**src/rtl/i2c_target_rx.sv**
```systemverilog
// Write-only I2C target: matches DEV_ADDR, receives {register, data} bytes,
// ACKs each byte and strobes the assembled 16-bit word.
module i2c_target_rx #(
    parameter logic [6:0] DEV_ADDR = 7'h1A
) (
    input  logic        clk,
    input  logic        rst,
    input  logic        scl_in,
    input  logic        sda_in,
    output logic        sda_oe,
    output logic [15:0] data_out,
    output logic        data_valid,
    output logic        busy,
    output logic        frame_err
);

    typedef enum logic [2:0] {
        IDLE,
        ADDR,
        ACK_ADDR,
        REG,
        ACK_REG,
        DATA,
        ACK_DATA,
        WAIT_STOP
    } state_t;

    state_t      state_q;
    logic [1:0]  scl_sync_q;
    logic [1:0]  sda_sync_q;
    logic        scl_prev_q;
    logic        sda_prev_q;
    logic [3:0]  bit_cnt_q;
    logic [7:0]  shift_q;
    logic [7:0]  reg_q;
    logic [7:0]  data_q;
    logic        sda_oe_q;
    logic [15:0] data_out_q;
    logic        valid_q;
    logic        err_q;

    logic        scl_s;
    logic        sda_s;
    logic        scl_rise;
    logic        scl_fall;
    logic        start_det;
    logic        stop_det;
    logic        addr_hit;
    logic        in_frame;
    logic [7:0]  shift_d;

    assign scl_s     = scl_sync_q[1];
    assign sda_s     = sda_sync_q[1];
    assign scl_rise  = scl_s & ~scl_prev_q;
    assign scl_fall  = ~scl_s & scl_prev_q;
    assign start_det = scl_s & sda_prev_q & ~sda_s;
    assign stop_det  = scl_s & ~sda_prev_q & sda_s;
    assign shift_d   = {shift_q[6:0], sda_s};
    assign addr_hit  = (shift_q[7:1] == DEV_ADDR) && !shift_q[0];

    // States in which an address-matched frame has not yet delivered its word
    assign in_frame = (state_q == ACK_ADDR) || (state_q == REG) ||
                      (state_q == ACK_REG)  || (state_q == DATA) ||
                      (state_q == ACK_DATA);

    always_ff @(posedge clk) begin
        if (!rst) begin
            state_q    <= IDLE;
            scl_sync_q <= 2'b11;
            sda_sync_q <= 2'b11;
            scl_prev_q <= 1'b1;
            sda_prev_q <= 1'b1;
            bit_cnt_q  <= '0;
            shift_q    <= '0;
            reg_q      <= '0;
            data_q     <= '0;
            sda_oe_q   <= 1'b0;
            data_out_q <= '0;
            valid_q    <= 1'b0;
            err_q      <= 1'b0;
        end else begin
            scl_sync_q <= {scl_sync_q[0], scl_in};
            sda_sync_q <= {sda_sync_q[0], sda_in};
            scl_prev_q <= scl_s;
            sda_prev_q <= sda_s;
            valid_q    <= 1'b0;
            err_q      <= 1'b0;

            if (start_det || stop_det) begin
                err_q     <= in_frame;
                sda_oe_q  <= 1'b0;
                bit_cnt_q <= '0;
                state_q   <= start_det ? ADDR : IDLE;
            end else begin
                unique case (state_q)
                    ADDR, REG, DATA: begin
                        if (scl_rise) begin
                            shift_q   <= shift_d;
                            bit_cnt_q <= bit_cnt_q + 4'd1;
                        end else if (scl_fall && bit_cnt_q == 4'd8) begin
                            bit_cnt_q <= '0;
                            if (state_q == ADDR) begin
                                sda_oe_q <= addr_hit;
                                state_q  <= addr_hit ? ACK_ADDR : WAIT_STOP;
                            end else if (state_q == REG) begin
                                reg_q    <= shift_q;
                                sda_oe_q <= 1'b1;
                                state_q  <= ACK_REG;
                            end else begin
                                data_q   <= shift_q;
                                sda_oe_q <= 1'b1;
                                state_q  <= ACK_DATA;
                            end
                        end
                    end
                    ACK_ADDR, ACK_REG, ACK_DATA: begin
                        if (scl_fall) begin
                            sda_oe_q <= 1'b0;
                            if (state_q == ACK_ADDR) begin
                                state_q <= REG;
                            end else if (state_q == ACK_REG) begin
                                state_q <= DATA;
                            end else begin
                                data_out_q <= {reg_q, data_q};
                                valid_q    <= 1'b1;
                                state_q    <= WAIT_STOP;
                            end
                        end
                    end
                    IDLE, WAIT_STOP: begin
                    end
                    default: begin
                        sda_oe_q <= 1'b0;
                        state_q  <= IDLE;
                    end
                endcase
            end
        end
    end

    assign sda_oe     = sda_oe_q;
    assign data_out   = data_out_q;
    assign data_valid = valid_q;
    assign frame_err  = err_q;
    assign busy       = (state_q != IDLE);

endmodule
```
**config.mk**
```make
export PLATFORM = ihp-sg13g2
export DESIGN_NAME = i2c_target_rx
export DESIGN_NICKNAME = d
export VERILOG_FILES = /design/src/rtl/i2c_target_rx.sv
export SDC_FILE = /design/constraint.sdc
export NUM_CORES = 1
export LEC_CHECK = 0
export ABC_AREA = 1
export BUFFER_PORTS_ARGS = -buffer_cell sg13g2_buf_2
export CAP_MARGIN = 20
export CORE_ASPECT_RATIO = 0.75
export CORE_MARGIN = 18
export CORE_UTILIZATION = 58
export DETAILED_ROUTE_END_ITERATION = 12
export HOLD_SLACK_MARGIN = 0.05
export PLACE_DENSITY = 0.81
export SLEW_MARGIN = 10
export SYNTH_ARGS = -nofsm -noshare
export SYNTH_HDL_FRONTEND = slang
export SYNTH_SLANG_ARGS = --single-unit
export TNS_END_PERCENT = 20
```
**constraint.sdc**
```tcl
create_clock -name clk -period 1.3 [get_ports clk]
set_input_delay 0.26 -clock clk [delete_from_list [all_inputs] [get_ports clk]]
set_output_delay 0.26 -clock clk [all_outputs]
set_load 0.005 [all_outputs]
```
==> summary.txt, run 1 <==
Routing
  – Total wire length: 7011 um
  – Via density: 5.223
  – Remaining DRCs: 0
  – Vias: 1969
  – Post-route ant nets: 0
  – WL/cell: 18.60 um
  – Router iterations before antenna repair: 4
  – Starting DRC count in detailed routing: 111

Power and ir drop
  – P per Cell Area: 561.6 nW/um^2
  – Leakage: 171.5 nW
  – Clock share of power: 19.7%
  – Design Power: 3.023 mW
  – Psw: 0.4210 mW
  – Gate power share: 3.3%
  – Peak supply drop: 0.003756 V
  – P_int: 2.602 mW
  – Switch share: 13.93%
  – Register share of total power: 77.0%

Clocking
  – Clock latency on the worst-skew pair: 0.24 ns
  – Number of buffers created by CTS: 9
  – Number of H-tree levels: 3
  – CTS Hold Buffers Added: 0
  – Clk root buf: buf_4
  – Postcts setup bufs: 0
  – TritonCTS clock tree: built
  – CTS resizes: 0
  – Reg clk slew, reported paths: 0.05 ns
  – Clk buf depth: 2
  – Sink Count: 56

Worst hold path
  – Tightest Hold Check Type: in -> reg
  – Hold Crit Depth: 2

Placed design
  – Placed Area: 5253 sq um
  – RePlAce Congestion: 0.4553
  – IO Port Bufs: 23
  – Post-detail-place hpwl: 5536 um

STA
  – Slew headroom: 91.15%
  – Setup_tns: 0 ns
  – Final Critical Period: 1.170 ns
  – Max-fanout violation count: 0
  – Worst-Margin Slew: 0.2220 ns
  – Max Slew Vio Count: 0
  – Clk_skew: 0.005668 ns
  – Period utilization: 90.01%
  – RSZ-0062 raised after global routing: false
  – Final setup vio count: 0
  – Max Freq: 854.6 MHz
  – Final hold viol count: 0

Finish
  – Number of inserted diodes: 0
  – Final Cell Area: 5383 sq um
  – # nets final: 383
  – Layout cell share with drive strength beyond 1: 13.79%
  – Synth-to-Final Area Change: 16.26%

Yosys
  – Synth unique cells: 24
  – Yosys reg bits: 56
  – Share of the synthesized area in the top cell type: 59.25%
  – Synthesis Warnings: 1
  – Syn Area/Cell: 16.36 sq um
  – Register area share after synthesis: 59.25%
  – Yosys top cell by area: dfrbpq_1
  – Largest cells by area after synthesis: dfrbpq_1, a21oi_1, nor2_1
  – Cell area after synthesis: 4630 sq um
  – Mapped Cells: 283

Critical path
  – CP Max Fanout: 8
  – Critical path class: reg -> reg
  – Worst-path cell chain: inv_1, nor2_1, nand3_1, buf_1, buf_1, o21ai_1, a21oi_1
  – Max stage delay on crit path: 0.24 ns
  – Crit end category: register
  – Critical path's most frequent cell: buf_1
  – Max stage delay cell, worst path: dfrbpq_1
  – Crit path DAT: 1.28 ns
  – Reg2reg path depth: 7
  – WP data required: 1.41 ns
  – Startpoint types: register

Global routing
  – Vias in the first global route: 1992
  – Initial antenna violation count: 0
  – Total global-route track usage: 6.729%
  – Largest net degree at the start of global routing: 9
  – Global route total overflow: 0
  – First-pass GRT wire length: 11710 um

Die
  – Die X: 139.2 um
  – Initial Utilization: 59.63%
  – Die Ht: 113.4 um
  – Row count: 20
  – N_taps: 0
  – Placeable Area: 7766 sq um
  – DIE AREA: 15780 sq um
  – Io pins: 24

Outcome
  – Status: finished clean

Job
  – Max cap viols: 0
## cell type report
class,instances,area [sq um]
Timing Repair Buffer,40,332.0
Multi-Input combinational cell,172,1506
Sequential cell,56,2743
Clock buffer,9,130.6
Tie cell,56,406.4
Fill cell,386,2382
Inverter,44,264.9
## routing by layer
metal   wire length (um)  share of wire [%]  GRT usage (%)
Metal3              3029                 43          10.36
Metal2              3832                 55          17.64
Metal4               142                2.0              0
Metal5                 6              0.086              0
## critical path: cells and delay by family, from the launching register on
| family | cells | cell delay [ns] |
|---|---|---|
| AND/OR/NAND/NOR | 2 | 0.20 |
| buffers and inverters | 3 | 0.43 |
| flip-flops | 1 | 0.24 |
| AO/OA/AOI/OAI | 2 | 0.17 |
## power by group through the flow
stage          clock [mW]  combinational, mW  sequential (mW)
2_1_floorplan           0             0.0730             2.36
3_3_place_gp            0             0.0931             2.36
3_5_place_dp            0             0.0964             2.36
4_1_cts             0.620             0.0967             2.33
5_1_grt             0.677              0.114             2.32
6_report            0.596             0.0995             2.33
## logic make-up after synthesis
group	synth area share [%]
buf+inv	8.072
flops	59.25
compound gates	12.26
xor+xnor	0.3135
simple gates	19.95
other cells	0.1567
## cells in the mapped netlist
cell,count
nor3_1,20
dfrbpq_1,56
tiehi,1
nor2_2,2
nand2_1,19
nor2b_1,2
xnor2_1,1
buf_2,3
a21oi_1,32
nand3_1,9
buf_1,4
nor3_2,3
a21oi_2,1
inv_1,38
and2_1,1
nand4_1,1
buf_8,1
inv_4,4
inv_2,2
nand2b_1,4
nand2_2,8
buf_4,2
nor2_1,40
o21ai_1,29
## cell usage in the layout, fill, tap and decap left out, types with 4 or more instances in the layout
master	Yosys	layout
dfrbpq_1	56	56
tiehi	1	56
nor2_1	40	40
inv_1	38	38
a21oi_1	32	32
o21ai_1	29	29
buf_2	3	23
nor3_1	20	20
nand2_1	19	19
buf_1	4	17
nand3_1	9	9
buf_4	2	9
nand2_2	8	8
inv_4	4	4
nand2b_1	4	4
## state kept, by name, indices dropped and copies added (netlist names)
| signal | flops |
|---|---|
| data_out | 16 |
| scl_sync_q | 2 |
| sda_oe | 1 |
| scl_prev_q | 1 |
| sda_sync_q | 2 |
| reg_q | 8 |
| state_q | 3 |
| shift_q | 8 |
| sda_prev_q | 1 |
| bit_cnt_q | 4 |
| data_valid | 1 |
| data_q | 8 |
| frame_err | 1 |
## worst paths after layout
kind | startpoint | endpoint | slack (ns)
max | state_q[2] | data_out[6] | 0.13
max reg2reg | state_q[2] | data_out[6] | 0.13
min reg2reg | scl_sync_q[0] | scl_sync_q[1] | 0.28
min | scl_in | scl_sync_q[0] | 0.18
## stage by stage
| step | worst slack (ns) | cells | hold slack, ns | utilization (%) |
|---|---|---|---|---|
| after floorplan | 0.3996 | 338 | 0.2526 | - |
| after global placement | 0.2681 | 368 | 0.2567 | 67.64 |
| after detailed placement | 0.1553 | 368 | 0.2673 | 67.64 |
| after CTS | 0.1318 | 377 | 0.1682 | 69.32 |
| after global routing | 0.04228 | 377 | 0.1538 | 69.32 |
| final | 0.1298 | 377 | 0.1818 | 69.32 |
(Power assumes the default switching activity.)
==> run 2: changes to the inputs <==
REMOVE_ABC_BUFFERS = 1   (was default)
==> run 2 against run 1 <==
Against the previous run: sequential share of layout area fell by 0.19 points; cell area up 0.37%; largest power group unchanged; clock power fell by 0.8%; highest routed layer is now Metal4.
==> summary.txt, run 2 (synthesized netlist as in run 1, its figures left out) <==
Finish
  – # nets final: 385
  – Synth-to-Final Area Change: 16.69%
  – Highest-count cells in the layout ignoring fill and taps: dfrbpq_1, tiehi, nor2_1
  – Util after Layout: 69.58%
  – Multi-input gate area: 1506 sq um
  – Register area: 2743 sq um
  – Layout cell share with drive strength beyond 1: 14.51%
  – Max FFs per register: 16
  – Number of inserted diodes: 0
  – Filler Cell Count: 385

Critical path
  – CP Max Fanout: 8
  – Startpoint types: register
  – WP data required: 1.41 ns
  – Crit path DAT: 1.29 ns
  – Critical path class: reg -> reg
  – Reg2reg path depth: 7
  – Crit end category: register

Clocking
  – Reg clk slew, reported paths: 0.05 ns
  – Number of buffers created by CTS: 9
  – Clk buf depth: 2
  – Sink Count: 56
  – Clock latency on the worst-skew pair: 0.23 ns
  – Clk root buf: buf_4
  – TritonCTS clock tree: built
  – CTS Hold Buffers Added: 0
  – Number of H-tree levels: 3

STA
  – Max-fanout violation count: 0
  – Max Slew Vio Count: 0
  – Final setup vio count: 0
  – Final Critical Period: 1.183 ns
  – Clk_skew: 0.003863 ns
  – Worst-Margin Slew: 0.2519 ns
  – RSZ-0062 raised after global routing: false
  – Slew headroom: 89.96%
  – Max Freq: 845.5 MHz
  – Period utilization: 90.98%
  – Final hold viol count: 0
  – Setup_tns: 0 ns

Job
  – Max cap viols: 0

Die
  – DIE AREA: 15780 sq um
  – Die Ht: 113.4 um
  – Initial Utilization: 59.63%
  – Die X: 139.2 um
  – N_taps: 0
  – Row count: 20
  – Placeable Area: 7766 sq um
  – Io pins: 24

Global routing
  – Global route total overflow: 0
  – First-pass GRT wire length: 11790 um
  – Largest net degree at the start of global routing: 9
  – Vias in the first global route: 2081
  – Total global-route track usage: 6.644%
  – Initial antenna violation count: 0

Routing
  – Post-route ant nets: 0
  – Via density: 5.182
  – Starting DRC count in detailed routing: 118
  – Router iterations before antenna repair: 4
  – WL/cell: 18.46 um
  – Remaining DRCs: 0
  – Vias: 1964
  – Total wire length: 6996 um

Worst hold path
  – Hold Crit Depth: 2
  – Tightest Hold Check Type: in -> reg

Power and ir drop
  – P per Cell Area: 558.8 nW/um^2
  – Leakage: 170.7 nW
  – Peak supply drop: 0.008942 V
  – Design Power: 3.019 mW

Placed design
  – Post-detail-place hpwl: 5517 um
  – RePlAce Congestion: 0.4582
  – IO Port Bufs: 23

Outcome
  – Status: finished clean
==> run 2: metal layers <==
metal | share of wire, % | wire length, um | track usage (%) | up-vias
Metal1 | - | - | - | 1086
Metal2 | 50 | 3471 | 15.75 | 843
Metal3 | 48 | 3344 | 11.43 | 35
Metal4 | 2.6 | 179 | 0 | 0
Metal5 | 0 | 0 | 0 | -
==> run 2: final timing paths <==
check / from / to / slack (ns)
max: state_q[2] / data_out[1] / 0.12
min: scl_in / scl_sync_q[0] / 0.19
max reg2reg: state_q[2] / data_out[1] / 0.12
min reg2reg: scl_sync_q[0] / scl_sync_q[1] / 0.27
==> run 2: power by group <==
group | internal, mW | switching (mW)
Clock | 0.255 | 0.336
Combinational | 0.0289 | 0.0710
Sequential | 2.32 | 0.00898
==> run 2: area by class of cell <==
cell class / instances / area share (%)
timing repair buffer: 42 / 6.514
inverter: 44 / 4.903
sequential: 56 / 50.77
tie: 56 / 7.522
multi-input combinational: 172 / 27.87
clock buffer: 9 / 2.418
==> run 2: critical path, stage by stage (launching register included) <==
cell and delay (ns):
dfrbpq_1 0.24, inv_1 0.12, nor2_1 0.13, nand3_1 0.13
buf_2 0.14, buf_1 0.13, buf_1 0.11, a21oi_1 0.08
==> run 2: timing repair <==
item / 4_1_cts / 5_1_grt
resized for setup: 0 / 2
setup endpoints to repair: 0 / 7
setup buffers: 0 / 0
==> run 2: stage by stage <==
stage          hold slack, ns  std cells  setup WS [ns]  area [sq um]
2_1_floorplan          0.2517        328        -0.1587          4921
3_3_place_gp           0.2575        370         0.2540          5269
3_5_place_dp           0.2597        370        0.08777          5269
4_1_cts                0.1718        379        0.07654          5400
5_1_grt                0.1567        379        0.02308          5403
6_report               0.1884        379         0.1173          5403
